**config.mk**
```make
export PLATFORM = ihp-sg13g2
export DESIGN_NAME = ucode_datapath
export DESIGN_NICKNAME = d
export VERILOG_FILES = /design/src/rtl/ucode_pkg.sv /design/src/rtl/ucode_stack.sv /design/src/rtl/ucode_datapath.sv
export SDC_FILE = /design/constraint.sdc
export NUM_CORES = 1
export LEC_CHECK = 0
export ABC_AREA = 1
export ABC_CLOCK_PERIOD_IN_PS = 7200
export BUFFER_PORTS_ARGS = -buffer_cell sg13g2_buf_4
export CELL_PAD_IN_SITES_DETAIL_PLACEMENT = 1
export CELL_PAD_IN_SITES_GLOBAL_PLACEMENT = 1
export CORE_ASPECT_RATIO = 0.7
export CORE_MARGIN = 22
export CORE_UTILIZATION = 45
export DETAILED_ROUTE_END_ITERATION = 12
export PLACE_DENSITY_LB_ADDON = 0.08
export SYNTH_ARGS = -nofsm -noshare
export SYNTH_HDL_FRONTEND = slang
export SYNTH_SLANG_ARGS = --single-unit
export TNS_END_PERCENT = 100
```
**constraint.sdc**
```tcl
create_clock -name i_clk -period 7.2 [get_ports i_clk]
set_clock_uncertainty 0.1 [all_clocks]
set_input_delay 1.44 -clock i_clk [delete_from_list [all_inputs] [get_ports i_clk]]
set_output_delay 1.44 -clock i_clk [all_outputs]
set_load 0.05 [all_outputs]
```
**src/rtl/ucode_pkg.sv**
```systemverilog
// Shared ALU op codes for the uCode datapath and the CPU decoder.
// Op B (MUL) is only live when the datapath is built with UCODE_ALU_MUL_EN.
package ucode_pkg;

  localparam int OP_W = 4;

  // Codes C-F are reserved and decode as NO_OP in the datapath.
  typedef enum logic [OP_W-1:0] {
    NO_OP = 4'h0,
    ADD   = 4'h1,
    SUB   = 4'h2,
    AND   = 4'h3,
    OR    = 4'h4,
    XOR   = 4'h5,
    ROL   = 4'h6,
    INC   = 4'h7,
    DEC   = 4'h8,
    NOT   = 4'h9,
    NEG   = 4'hA,
    MUL   = 4'hB
  } alu_op_e;

  function automatic logic [15:0] rol1_16(input logic [15:0] a);
    return {a[14:0], a[15]};
  endfunction

endpackage

```
**src/rtl/ucode_stack.sv**
```systemverilog
// LIFO with zero-latency TOS/NOS outputs, built as a shift register (cell 0 = TOS).
// Overflow drops the bottom cell; underflow is a no-op on the count.
module ucode_stack
  import ucode_pkg::*;
#(
  parameter int WIDTH = 16,
  parameter int DEPTH = 16
) (
  input  logic             clk_i,
  input  logic             rst_i,
  input  logic [WIDTH-1:0] data_i,
  input  logic             push_i,
  input  logic             pop_i,
  output logic [WIDTH-1:0] s0_o,
  output logic [WIDTH-1:0] s1_o,
  output logic             empty_o,
  output logic             full_o
);

  localparam int CW = $clog2(DEPTH) + 1;
  localparam logic [CW-1:0] FULL_CNT = CW'(DEPTH);

  logic [WIDTH-1:0] cells_q [DEPTH];
  logic [WIDTH-1:0] cells_d [DEPTH];
  logic [CW-1:0]    count_q;
  logic [CW-1:0]    count_d;

  always_comb begin
    cells_d = cells_q;
    count_d = count_q;
    if (push_i && pop_i) begin
      cells_d[0] = data_i;
    end else if (push_i) begin
      for (int i = 1; i < DEPTH; i++) cells_d[i] = cells_q[i-1];
      cells_d[0] = data_i;
      if (count_q != FULL_CNT) count_d = count_q + CW'(1);
    end else if (pop_i) begin
      for (int i = 0; i < DEPTH - 1; i++) cells_d[i] = cells_q[i+1];
      cells_d[DEPTH-1] = '0;
      if (count_q != '0) count_d = count_q - CW'(1);
    end
  end

  always_ff @(posedge clk_i or posedge rst_i) begin
    if (rst_i) begin
      for (int i = 0; i < DEPTH; i++) cells_q[i] <= '0;
      count_q <= '0;
    end else begin
      cells_q <= cells_d;
      count_q <= count_d;
    end
  end

  // Cells past the stored count may hold stale data, so reads there are forced to 0.
  assign s0_o    = (count_q != '0)     ? cells_q[0] : '0;
  assign s1_o    = (count_q > CW'(1))  ? cells_q[1] : '0;
  assign empty_o = (count_q == '0);
  assign full_o  = (count_q == FULL_CNT);

endmodule

```
**src/rtl/ucode_datapath.sv**
```systemverilog
// uCode CPU datapath slice: one LIFO stack plus a registered single-cycle ALU.
// Define UCODE_ALU_MUL_EN to make op B a multiply; otherwise op B holds o_data.
module ucode_datapath
  import ucode_pkg::*;
#(
  parameter int WIDTH = 16,
  parameter int DEPTH = 16
) (
  input  logic             i_clk,
  input  logic             i_rst,
  input  logic [WIDTH-1:0] i_data,
  input  logic             i_push,
  input  logic             i_pop,
  output logic [WIDTH-1:0] o_s0,
  output logic [WIDTH-1:0] o_s1,
  output logic             o_empty,
  output logic             o_full,
  input  logic [OP_W-1:0]  i_op,
  input  logic [WIDTH-1:0] i_arg0,
  input  logic [WIDTH-1:0] i_arg1,
  output logic [WIDTH-1:0] o_data
);

  logic [WIDTH-1:0] data_q;
  logic [WIDTH-1:0] data_d;

  ucode_stack #(
    .WIDTH(WIDTH),
    .DEPTH(DEPTH)
  ) u_stack (
    .clk_i  (i_clk),
    .rst_i  (i_rst),
    .data_i (i_data),
    .push_i (i_push),
    .pop_i  (i_pop),
    .s0_o   (o_s0),
    .s1_o   (o_s1),
    .empty_o(o_empty),
    .full_o (o_full)
  );

  always_comb begin
    data_d = data_q;
    case (i_op)
      ADD:     data_d = i_arg0 + i_arg1;
      SUB:     data_d = i_arg0 - i_arg1;
      AND:     data_d = i_arg0 & i_arg1;
      OR:      data_d = i_arg0 | i_arg1;
      XOR:     data_d = i_arg0 ^ i_arg1;
      ROL:     data_d = {i_arg0[WIDTH-2:0], i_arg0[WIDTH-1]};
      INC:     data_d = i_arg0 + WIDTH'(1);
      DEC:     data_d = i_arg0 - WIDTH'(1);
      NOT:     data_d = ~i_arg0;
      NEG:     data_d = -i_arg0;
`ifdef UCODE_ALU_MUL_EN
      MUL:     data_d = i_arg0 * i_arg1;
`endif
      default: data_d = data_q;
    endcase
  end

  always_ff @(posedge i_clk or posedge i_rst) begin
    if (i_rst) data_q <= '0;
    else       data_q <= data_d;
  end

  assign o_data = data_q;

endmodule

```
==> results of run 1 <==
registers in the layout, indices dropped and copies added (netlist names):
register and flops:
u_stack.cells_q 256, o_data 16, u_stack.count_q 5
worst min path at each step:
stage	from	endpoint
after floorplan	u_stack.count_q[0]	u_stack.count_q[0]
after global placement	u_stack.cells_q[4]	u_stack.cells_q[4]
after detailed placement	u_stack.cells_q[10]	u_stack.cells_q[10]
after CTS	u_stack.cells_q[10]	u_stack.cells_q[10]
after global routing	u_stack.cells_q[10]	u_stack.cells_q[10]
final	u_stack.cells_q[10]	u_stack.cells_q[10]
power by group through the flow:
| stage | logic [mW] | registers, mW | clock network (mW) |
|---|---|---|---|
| after global placement | 0.693 | 2.90 | 0 |
| final | 0.722 | 2.89 | 1.48 |
| after CTS | 0.729 | 2.90 | 1.49 |
| after floorplan | 0.473 | 2.88 | 0 |
| after global routing | 0.809 | 2.94 | 1.55 |
| after detailed placement | 0.724 | 2.92 | 0 |
through the flow:
| stage | instances | hold slack (ns) | setup WS [ns] |
|---|---|---|---|
| after floorplan | 1703 | 0.177 | 0.777 |
| after global placement | 1884 | 0.189 | 3.34 |
| after detailed placement | 1884 | 0.194 | 3.16 |
| after CTS | 1934 | 0.200 | 3.46 |
| after global routing | 1934 | 0.213 | 3.16 |
| final | 1934 | 0.196 | 3.41 |
layer usage:
layer / wire, µm / vias to the layer above / part of all wire
Metal4: 436 / 2 / 0.0079
Metal2: 26400 / 5738 / 0.48
Metal3: 28300 / 116 / 0.51
Metal5: 26 / - / 0.00047
Metal1: - / 6404 / -
worst reg2reg max path: stages (launching register included):
cell	delay (ns)
dfrbpq_1	0.21
nor2_1	0.10
inv_1	0.06
nor2_1	0.10
nand2b_1	0.14
nor2_1	0.26
o21ai_1	0.25
o21ai_1	0.08
a21oi_1	0.06
xnor2_1	0.09
kinds of logic after synthesis:
group / Yosys count / synth area share
compound gates: 575 / 0.225
buf+inv: 445 / 0.106
mux: 2 / 0.00143
simple gates: 395 / 0.129
flops: 277 / 0.533
xor+xnor: 9 / 0.00513
cell usage in the layout, fill, tap and decap left out:
cell type and instances:
a21o_1 3, a21oi_1 42, a21oi_2 2, a221oi_1 6
a22oi_1 253, and2_1 2, and3_1 2, buf_1 187
buf_16 49, buf_4 105, buf_8 1, dfrbpq_1 277
inv_1 320, inv_2 14, mux2_1 2, nand2_1 156
nand2_2 11, nand2b_1 11, nand3_1 66, nand3b_1 8
nand4_1 11, nor2_1 72, nor2_2 18, nor2b_1 24
nor2b_2 2, nor3_1 7, nor4_1 4, o21ai_1 269
or2_1 1, xnor2_1 7, xor2_1 2
layout make-up:
class	count	area [µm²]	share of cell area
clock buffer	50	2250	0.0756
inverter	334	1840	0.0620
multi-input combinational	981	9190	0.309
sequential	277	13600	0.456
timing repair buffer	292	2880	0.0969
==> metrics.md, run 1 <==
| Metric | Value |
|---|---|
| Global-route wire length before repair | 88200 µm |
| Clock share of power | 0.291 |
| R2r setup slk | 5.63 ns |
| Comb pwr share | 0.142 |
| Sw Share | 0.227 |
| Synth area leaders | dfrbpq_1 (53%), a22oi_1 (11%), o21ai_1 (9.6%), inv_1 (6.8%), nand2_1 (4.5%) |
| Count leader, synth | inv_1 |
| WP depth | 26 |
| Total negative slack | 0 ns |
| Grt Metal4 use | 0 |
| R2R cell count | 9 |
| Most used DFF post-synth | dfrbpq_1 |
| Worst path required time | 7.24 ns |
| GR Util All Layers | 0.0906 |
| Pwr per Cell Area | 172 mW/mm² |
| Slew @ Worst Pin | approximately 0.74 ns |
| F_max | 264 MHz |
| PostCTS Resize Cnt | 0 |
| Worst-Skew Late Latency | roughly 0.27 ns |
| CP endpoint kind | flop |
| CTS tree | done |
| Leakage | 1630 nW |
| Hold_buf cts | 0 |
| Syn_area_per_cell | 14.9 µm² |
| GRT Max-Usage Layer | Metal2 |
| Worst-path clk slew | 0.02 ns |
| I/O Buffers | 105 |
| Final min period | 3.79 ns |
| Outcome | complete, no violations |
| CP endpoint | o_data[15] |
| Vias in the first global route | 13200 |
| Seq cells post-synth | roughly 280 |
| Most common library cells after synthesis | inv_1 (320), dfrbpq_1 (277), o21ai_1 (269) |
| Share of total power in sequential cells | 0.567 |
| VDD IR max | 4030 µV |
| Mapped Area | 0.0255 mm² |
| Reg2reg end | u_stack.count_q[4] |
| Core outline area | between 0.05 and 0.06 mm² |
| RSZ-0062 raised after global routing | no |
| Hold Path Class | reg -> reg |
| Die Span X | 328 µm |
| Synth area leader | dfrbpq_1 |
| Routed WL per cell | 28.5 µm |
| Net Sw Power | around 1.2 mW |
| Crit-path most repeated cell | nand3_1 |
| Max clock buf depth | 3 |
| Setup violators final | 0 |
| Synthesized instance count | 1703 |
| Largest net degree at the start of global routing | 9 |
| Total buffers and inverters traversed by the critical path | 5 |
| Nets | 1986 |
| Initial cell density of the core | 0.456 |
| Critical Path AT | ~3.8 ns |
| Die Footprint | approximately 0.08 mm² |
| Syn_nets | 1759 |
| Critical Path Start | i_op[0] |
| Initial antenna violation count | 0 |
| CTS Sinks | about 280 |
| Max_cap viols | 0 |
| # Taps | 0 |
| IO Pins | 106 |
| Pins Over Slew Limit | 0 |
| Synthesis-to-layout area growth | 16.8% |
| Number of DRC markers in iteration 0 | around 490 |
| Routed wire length | 55100 µm |
| Post-layout power | 5.10 mW |
| Placed instance area | 0.0275 mm² |
| HPWL Detailed | 43100 µm |
| DRC | 0 |
| Final Hold Vio Count | 0 |
| Worst rel slew slack | 0.707 |
| Yosys top cell area share | 0.533 |
| Metal2 Usage GRT | 0.195 |
| Max-fanout violation count | 0 |
| Critical path class | in -> reg |
| Setup crit start kind | input pin |
| Fin crit share | 0.527 |
| Standard-cell rows | 52 |
| Design area | 0.0297 mm² |
| Number of vias in the routed layout | 12300 |
| Antenna fix cells | 0 |
| Metal3 usage | 0.169 |
| Root Driver | buf_16 |
| Crit-path max cell delay | 0.18 ns |
| Detail Route Antenna Nets | 0 |
| Final Util | 0.532 |
| Routability-driven placement congestion ratio | 0.509 |
| Drt first pass iters | 5 |
| Delay-heaviest family, CP | simple AND/OR/NAND/NOR gates |
| Layout cell share with drive strength beyond 1 | 0.104 |
| CTS H-Tree Depth | 3 |
| Gr ovfl total | 0 |
| Cell internal pwr | roughly 3.9 mW |
| FILL cells | 3729 |
| Setup Buffers After CTS | 0 |
| Synth warn | 1 |
| Num CTS Buffers | 44 |
| Peak fanout along the critical path | 8 |
| Worst Hold Depth | 2 |
| Worst r2r src | u_stack.count_q[0] |
| Yosys cell types | 30 |
| Vias per cell | 6.34 |
| Die height | 243 µm |
| Seq/Total Area, Yosys | 0.533 |
| Worst path slowest cell | buf_1 |
Note: power is estimated with default switching activity, not from simulation.
==> inputs of run 2 (changes only) <==
--- a/config.mk
+++ b/config.mk
@@ -5,14 +5,14 @@
 export SDC_FILE = /design/constraint.sdc
 export NUM_CORES = 1
 export LEC_CHECK = 0
-export ABC_AREA = 1
-export ABC_CLOCK_PERIOD_IN_PS = 7200
+export ABC_AREA = 0
+export ABC_CLOCK_PERIOD_IN_PS = 3300
 export BUFFER_PORTS_ARGS = -buffer_cell sg13g2_buf_4
 export CELL_PAD_IN_SITES_DETAIL_PLACEMENT = 1
 export CELL_PAD_IN_SITES_GLOBAL_PLACEMENT = 1
 export CORE_ASPECT_RATIO = 0.7
 export CORE_MARGIN = 22
-export CORE_UTILIZATION = 45
+export CORE_UTILIZATION = 44
 export DETAILED_ROUTE_END_ITERATION = 12
 export PLACE_DENSITY_LB_ADDON = 0.08
 export SYNTH_ARGS = -nofsm -noshare
==> constraint.sdc (replaced) <==
create_clock -name i_clk -period 3.3 [get_ports i_clk]
set_clock_uncertainty 0.1 [all_clocks]
set_input_delay 0.66 -clock i_clk [delete_from_list [all_inputs] [get_ports i_clk]]
set_output_delay 0.66 -clock i_clk [all_outputs]
set_load 0.05 [all_outputs]
==> run 2 against run 1 <==
  * Setup slack got worse by 3.1 ns
  * Clock power rose by 120%
  * Flip-flop and latch count stayed put
  * Register-to-register slack got worse by 3.9 ns
  * Critical path depth down 8
  * Power grew 120%
  * Design area grew 8.1%
  * Die area increased by 11%
  * Non-clock buffer count increased by 51
  * Synthesized cell count increased by 5.2%
  * Via count is 5.9% higher
  * First-iteration DRC count grew 19%
  * Critical endpoint is now o_data[14]
==> metrics.md, run 2 <==
| Metric | Value |
|---|---|
| Crit-path most repeated cell | a21oi_1 (was nand3_1) |
| Setup Buffers After CTS | 0 (unchanged) |
| Vias per cell | 6.52 (was 6.34) |
| Die Footprint | 0.0887 mm² (was 0.0798 mm²) |
| Count leader, synth | dfrbpq_1 (was inv_1) |
| Routed WL per cell | 30.5 µm (was 28.5 µm) |
| Vias in the first global route | 14500 (was 13200) |
| CP endpoint kind | flop (unchanged) |
| Drt first pass iters | 4 (was 5) |
| Standard-cell rows | 55 (was 52) |
| Synth warn | 1 (unchanged) |
| Nets | 2043 (was 1986) |
| Setup violators final | 0 (unchanged) |
| Worst-Skew Late Latency | 0.27 ns (about the same) |
| GR Util All Layers | 0.0878 (was 0.0906) |
| Outcome | complete, no violations (unchanged) |
| Gr ovfl total | 0 (unchanged) |
| Synthesized instance count | 1791 (was 1703) |
| Clock share of power | 0.292 (was 0.291) |
| Share of total power in sequential cells | 0.535 (was 0.567) |
| Placed instance area | 0.0299 mm² (was 0.0275 mm²) |
| DRC | 0 (unchanged) |
| Worst rel slew slack | 0.713 (was 0.707) |
| Pwr per Cell Area | 344 mW/mm² (was 172 mW/mm²) |
| Synth area leaders | dfrbpq_1 (48%), o21ai_1 (8.2%), mux2_1 (7.1%), a22oi_1 (4.5%), buf_1 (4.0%) (was dfrbpq_1 (53%), a22oi_1 (11%), o21ai_1 (9.6%), inv_1 (6.8%), nand2_1 (4.5%)) |
| Number of vias in the routed layout | 13000 (was 12300) |
| Final min period | 2.98 ns |
| Number of DRC markers in iteration 0 | 579 (was 486) |
| Crit-path cells | buf_4 -> xnor2_1 -> a22oi_1 -> buf_1 -> buf_1 -> and3_1 -> o21ai_1 -> and2_1 -> a21oi_1 -> nand2b_1 -> a221oi_1 -> nor2_1 -> nor2b_2 -> a21oi_2 -> a21oi_2 -> a21oi_1 -> xnor2_1 -> a21oi_1 |
| Max-fanout violation count | 0 (unchanged) |
| Antenna fix cells | 0 (unchanged) |
| Worst-path clk slew | 0.03 ns (was 0.02 ns) |
| Worst path required time | 3.34 ns (was 7.24 ns) |
| Comb pwr share | 0.172 (was 0.142) |
| Yosys cell types | 37 (was 30) |
| HPWL Detailed | 46800 µm (was 43100 µm) |
| Final worst slack | 0.319 ns (was 3.41 ns) |
| Global-route wire length before repair | 95300 µm (was 88200 µm) |
| Layout cell share with drive strength beyond 1 | 0.0929 (was 0.104) |
| Most used DFF post-synth | dfrbpq_1 (unchanged) |
| Max reg flops | 256 (unchanged) |
| FILL cells | 4142 (was 3729) |
| Cell internal pwr | 8.55 mW (was 3.94 mW) |
| Peak fanout along the critical path | 8 (unchanged) |
| Detail Route Antenna Nets | 0 (unchanged) |
| Largest net degree at the start of global routing | 9 (unchanged) |
| CTS H-Tree Depth | 3 (unchanged) |
| Final Hold Vio Count | 0 (unchanged) |
| Num CTS Buffers | 44 (unchanged) |
| # Taps | 0 (unchanged) |
| F_max | 335 MHz |
| Syn_nets | 1847 (was 1759) |
| Worst path slowest cell | a22oi_1 (was buf_1) |
| Commonest non-fill, non-tap cell in the layout | dfrbpq_1 (was inv_1) |
| Critical Path AT | 3.02 ns (was 3.83 ns) |
| Most common library cells after synthesis | dfrbpq_1 (277), o21ai_1 (256), buf_1 (157) (was inv_1 (320), dfrbpq_1 (277), o21ai_1 (269)) |
| Leakage | 1940 nW (was 1630 nW) |
| CTS Sinks | 277 (unchanged) |
| Final Util | 0.511 (was 0.532) |
| Initial cell density of the core | 0.449 (was 0.456) |
| Fin crit share | 0.903 |
| Mapped Area | 0.0282 mm² (was 0.0255 mm²) |
| I/O Buffers | 105 (unchanged) |
| Pins Over Slew Limit | 0 (unchanged) |
| IO Pins | 106 (unchanged) |
| PostCTS Resize Cnt | 0 (unchanged) |
| Net Sw Power | 2.49 mW (was 1.16 mW) |
| Routed wire length | 60700 µm (was 55100 µm) |
| Synth area leader | dfrbpq_1 (unchanged) |
| CTS tree | done (unchanged) |
| VDD IR max | 4270 µV (was 4030 µV) |
| Max_cap viols | 0 (unchanged) |
| Initial antenna violation count | 0 (unchanged) |
| Post-place setup slack | 0.0747 ns (was 3.16 ns) |
| Commonest cells after routing, fill and taps aside | dfrbpq_1 (277), o21ai_1 (256), buf_1 (228) (was inv_1 (320), dfrbpq_1 (277), o21ai_1 (269)) |
| Most flops, register | u_stack.cells_q (unchanged) |
| Multi-input gate area | 0.0124 mm² (was 0.00919 mm²) |
| Hold_buf cts | 0 (unchanged) |
| Seq cells post-synth | 277 (unchanged) |
| Crit-path max cell delay | 0.26 ns (was 0.18 ns) |
| Hold Path Class | reg -> reg (unchanged) |
| Synthesis-to-layout area growth | 13.9% (was 16.8%) |
| Total negative slack | 0 ns (unchanged) |
| Root Driver | buf_16 (unchanged) |
| Slew @ Worst Pin | 0.719 ns (was 0.736 ns) |
| RSZ-0062 raised after global routing | no (unchanged) |
| Yosys top cell area share | 0.481 (was 0.533) |
| Seq/Total Area, Yosys | 0.481 (was 0.533) |
| Die height | 256 µm (was 243 µm) |
| Max clock buf depth | 3 (unchanged) |
| Design area | 0.0322 mm² (was 0.0297 mm²) |
| Sw Share | 0.226 (was 0.227) |
| Routability-driven placement congestion ratio | 0.525 (was 0.509) |
| Syn_area_per_cell | 15.8 µm² (was 14.9 µm²) |
| Core outline area | 0.0629 mm² (was 0.0559 mm²) |
| Critical path class | in -> reg (unchanged) |
| Reg area | 0.0136 mm² (unchanged) |
| Die Span X | 347 µm (was 328 µm) |
| Setup crit start kind | input pin (unchanged) |
run 2: worst paths after layout:
path                               startpoint              endpoint  slack (ns)  depth (start not counted)
min reg2reg                         o_data[0]             o_data[0]        0.20                          2
max in group asynchronous               i_rst  u_stack.cells_q[231]        1.67                          6
max                                   i_op[2]            o_data[14]        0.32                         18
min in group asynchronous               i_rst            o_data[14]        0.71                          3
max reg2reg                u_stack.count_q[1]    u_stack.count_q[3]        1.74                          7
min                                 o_data[0]             o_data[0]        0.20                          2
run 2: area by class of cell:
class / count / area share
Sequential cell: 277 / 0.422
Inverter: 125 / 0.0214
Multi-Input combinational cell: 1196 / 0.385
Clock buffer: 50 / 0.0699
Timing Repair Buffer: 343 / 0.102
run 2: cell families after synthesis:
kind of cell | synth area share
muxes | 0.0707
DFF | 0.481
AOI/OAI and AO/OA | 0.200
xor gates and xnor gates | 0.0201
and+or+nand+nor | 0.147
buffers and inverters | 0.0811
run 2: stage by stage:
stage / std cells / power [mW] / hold WS [ns]
6_report: 1991 / 11.0 / 0.201
5_1_grt: 1991 / 11.5 / 0.220
4_1_cts: 1991 / 11.1 / 0.205
3_5_place_dp: 1941 / 7.84 / 0.196
3_3_place_gp: 1941 / 7.77 / 0.188
2_1_floorplan: 1791 / 7.20 / 0.178
run 2: layer usage:
layer	global-route usage	wire [µm]	up-vias
Metal2	0.182	28000	6069
Metal1	-	-	6809
Metal4	0	452	4
Metal3	0.169	32100	105
Metal5	0.000762	169	-
run 2: power groups by stage:
stage / logic, mW / registers (mW) / clock network [mW]
CTS: 1.92 / 5.92 / 3.27
global route: 2.10 / 5.99 / 3.39
finish: 1.90 / 5.91 / 3.23
global placement: 1.84 / 5.93 / 0
floorplan: 1.32 / 5.88 / 0
detailed placement: 1.89 / 5.95 / 0
run 2: worst max-delay path, delay by kind of cell:
kind | cells | cell delay (ns)
compound gates | 8 | 1.09
xor+xnor | 2 | 0.29
buf+inv | 3 | 0.44
simple gates | 5 | 0.55
==> inputs of run 3 (changes only) <==
--- a/config.mk
+++ b/config.mk
@@ -10,7 +10,6 @@
 export BUFFER_PORTS_ARGS = -buffer_cell sg13g2_buf_4
 export CELL_PAD_IN_SITES_DETAIL_PLACEMENT = 1
 export CELL_PAD_IN_SITES_GLOBAL_PLACEMENT = 1
-export CORE_ASPECT_RATIO = 0.7
 export CORE_MARGIN = 22
 export CORE_UTILIZATION = 44
 export DETAILED_ROUTE_END_ITERATION = 12
==> run 3 against run 2 <==
  * Global-route usage shrank 0.064 points
  * Design area shrank 0.77%
  * Critical endpoint is now o_data[15]
  * Routed wire length shrank 2.5%
  * Combinational power is essentially flat
  * Final cell count shrank 0.25%
  * Power shrank 2.2%
  * Clock power shrank 6.8%
  * Fmax grew 1.7%
  * Critical path depth shrank 2
  * Utilization shrank 0.59 points
==> metrics.md, run 3 (synthesis gave the netlist of run 2 again) <==
| Metric | Value |
|---|---|
| Setup crit start kind | input pin (unchanged) |
| Routed wire length | 59200 µm (was 60700 µm) |
| Largest net degree at the start of global routing | 9 (unchanged) |
| Standard-cell rows | 66 (was 55) |
| Die height | 297 µm (was 256 µm) |
| Initial cell density of the core | 0.447 (was 0.449) |
| Root Driver | buf_8 (was buf_16) |
| Most flops, register | u_stack.cells_q (unchanged) |
| Number of vias in the routed layout | 13300 (was 13000) |
| CTS Sinks | 277 (unchanged) |
| Worst-path clk slew | 0.03 ns (about the same) |
| Critical path class | in -> reg (unchanged) |
| Max clock buf depth | 3 (unchanged) |
| Final min period | 2.93 ns (was 2.98 ns) |
| Nets | 2038 (was 2043) |
| Initial antenna violation count | 0 (unchanged) |
| GR Util All Layers | 0.0872 (was 0.0878) |
| Final Hold Vio Count | 0 (unchanged) |
| CTS H-Tree Depth | 3 (unchanged) |
| Setup violators final | 0 (unchanged) |
| Routed WL per cell | 29.8 µm (was 30.5 µm) |
| Layout cell share with drive strength beyond 1 | 0.0901 (was 0.0929) |
| Die Span X | 297 µm (was 347 µm) |
| Commonest cells after routing, fill and taps aside | dfrbpq_1 (277), o21ai_1 (256), buf_1 (229) (was dfrbpq_1 (277), o21ai_1 (256), buf_1 (228)) |
| Number of DRC markers in iteration 0 | 664 (was 579) |
| CTS tree | done (unchanged) |
| Slew @ Worst Pin | 0.459 ns (was 0.719 ns) |
| Core outline area | 0.0631 mm² (was 0.0629 mm²) |
| F_max | 341 MHz (was 335 MHz) |
| Hold Path Class | reg -> reg (unchanged) |
| Pwr per Cell Area | 339 mW/mm² (was 344 mW/mm²) |
| Antenna fix cells | 0 (unchanged) |
| Non-Filler Instances | 1986 (was 1991) |
| Placed cell count | 1936 (was 1941) |
| PostCTS Resize Cnt | 0 (unchanged) |
| Max-fanout violation count | 0 (unchanged) |
| Placed instance area | 0.0299 mm² (about the same) |
| Outcome | complete, no violations (unchanged) |
| Post-layout power | 10.8 mW (was 11.0 mW) |
| Hold_buf cts | 0 (unchanged) |
| CP endpoint kind | flop (unchanged) |
| IO Pins | 106 (unchanged) |
| Fin crit share | 0.889 (was 0.903) |
| Critical Path AT | 3.02 ns (about the same) |
| Pins Over Slew Limit | 0 (unchanged) |
| Worst path required time | 3.39 ns (was 3.34 ns) |
| Drt first pass iters | 4 (unchanged) |
| RSZ-0062 raised after global routing | no (unchanged) |
| Design area | 0.0319 mm² (was 0.0322 mm²) |
| Gr ovfl total | 0 (unchanged) |
| FILL cells | 4209 (was 4142) |
| Vias per cell | 6.68 (was 6.52) |
| Num CTS Buffers | 44 (unchanged) |
| Setup Buffers After CTS | 0 (unchanged) |
| Worst rel slew slack | 0.817 (was 0.713) |
| I/O Buffers | 105 (unchanged) |
| Peak fanout along the critical path | 8 (unchanged) |
| Leakage | 1970 nW (was 1940 nW) |
| Vias in the first global route | 14300 (was 14500) |
| Synthesis-to-layout area growth | 13.0% (was 13.9%) |
| DRC | 0 (unchanged) |
| Total negative slack | 0 ns (unchanged) |
| Max_cap viols | 0 (unchanged) |
| Worst-Skew Late Latency | 0.32 ns (was 0.27 ns) |
| VDD IR max | 9230 µV (was 4270 µV) |
| Global-route wire length before repair | 95300 µm (about the same) |
| Max reg flops | 256 (unchanged) |
| Multi-input gate area | 0.0124 mm² (unchanged) |
| # Taps | 0 (unchanged) |
| Die Footprint | 0.0884 mm² (was 0.0887 mm²) |
| Routability-driven placement congestion ratio | 0.501 (was 0.525) |
| Reg area | 0.0136 mm² (unchanged) |
| HPWL Detailed | 45100 µm (was 46800 µm) |
| Commonest non-fill, non-tap cell in the layout | dfrbpq_1 (unchanged) |
| Detail Route Antenna Nets | 0 (unchanged) |
-- run 3: cell types whose count changed in the layout (fill, tap and decap cells not counted) --
cell    change
buf_4       -1
buf_16      -9
buf_2       -5
buf_8       +9
buf_1       +1
-- run 3: critical path, cell delays in order --
cell and delay, ns:
buf_4 0.09, xnor2_1 0.17, a22oi_1 0.26, a21o_1 0.16
a221oi_1 0.28, xor2_1 0.27, nand3_1 0.13, or3_1 0.20
a21oi_2 0.08, nor3_1 0.06, nor2b_2 0.10, a21oi_2 0.10
a21oi_2 0.13, a21o_1 0.10, nand4_1 0.13, a21oi_1 0.10
-- run 3: per-stage QoR --
stage / util / hold WS (ns) / worst slack (ns)
2_1_floorplan: - / 0.178 / 0.535
3_3_place_gp: 0.473 / 0.188 / 0.173
3_5_place_dp: 0.473 / 0.193 / 0.0973
4_1_cts: 0.506 / 0.203 / 0.432
5_1_grt: 0.506 / 0.214 / 0.182
6_report: 0.506 / 0.199 / 0.367
-- run 3: path summary, 6_finish.rpt --
| path | startpoint | endpoint | slack [ns] | cells past startpoint |
|---|---|---|---|---|
| worst max-delay path | i_op[2] | o_data[15] | 0.37 | 16 |
| min in group asynchronous | i_rst | u_stack.cells_q[11] | 0.65 | 3 |
| max in group asynchronous | i_rst | u_stack.cells_q[206] | 1.67 | 6 |
| worst min register to register | u_stack.cells_q[1] | u_stack.cells_q[1] | 0.20 | 2 |
| worst max register to register | u_stack.count_q[0] | u_stack.count_q[3] | 1.56 | 7 |
| worst min-delay path | u_stack.cells_q[1] | u_stack.cells_q[1] | 0.20 | 2 |
-- run 3: metal layers --
layer / GRT usage / up-vias / share of wire / routed length [µm]
Metal4: 0.00102 / 4 / 0.019 / 1100
Metal1: - / 6808 / - / -
Metal3: 0.135 / 174 / 0.43 / 25600
Metal5: 0 / - / 0.00017 / 10
Metal2: 0.222 / 6273 / 0.55 / 32600
-- run 3: area by class of cell --
cell class                      count  area share
Clock buffer                       50      0.0643
Multi-Input combinational cell   1196       0.388
Timing Repair Buffer              338       0.101
Inverter                          125      0.0216
Sequential cell                   277       0.425
-- run 3: power by group --
group	internal, mW	switching [mW]
combinational	0.809	1.07
clock	1.98	1.03
sequential	5.56	0.353
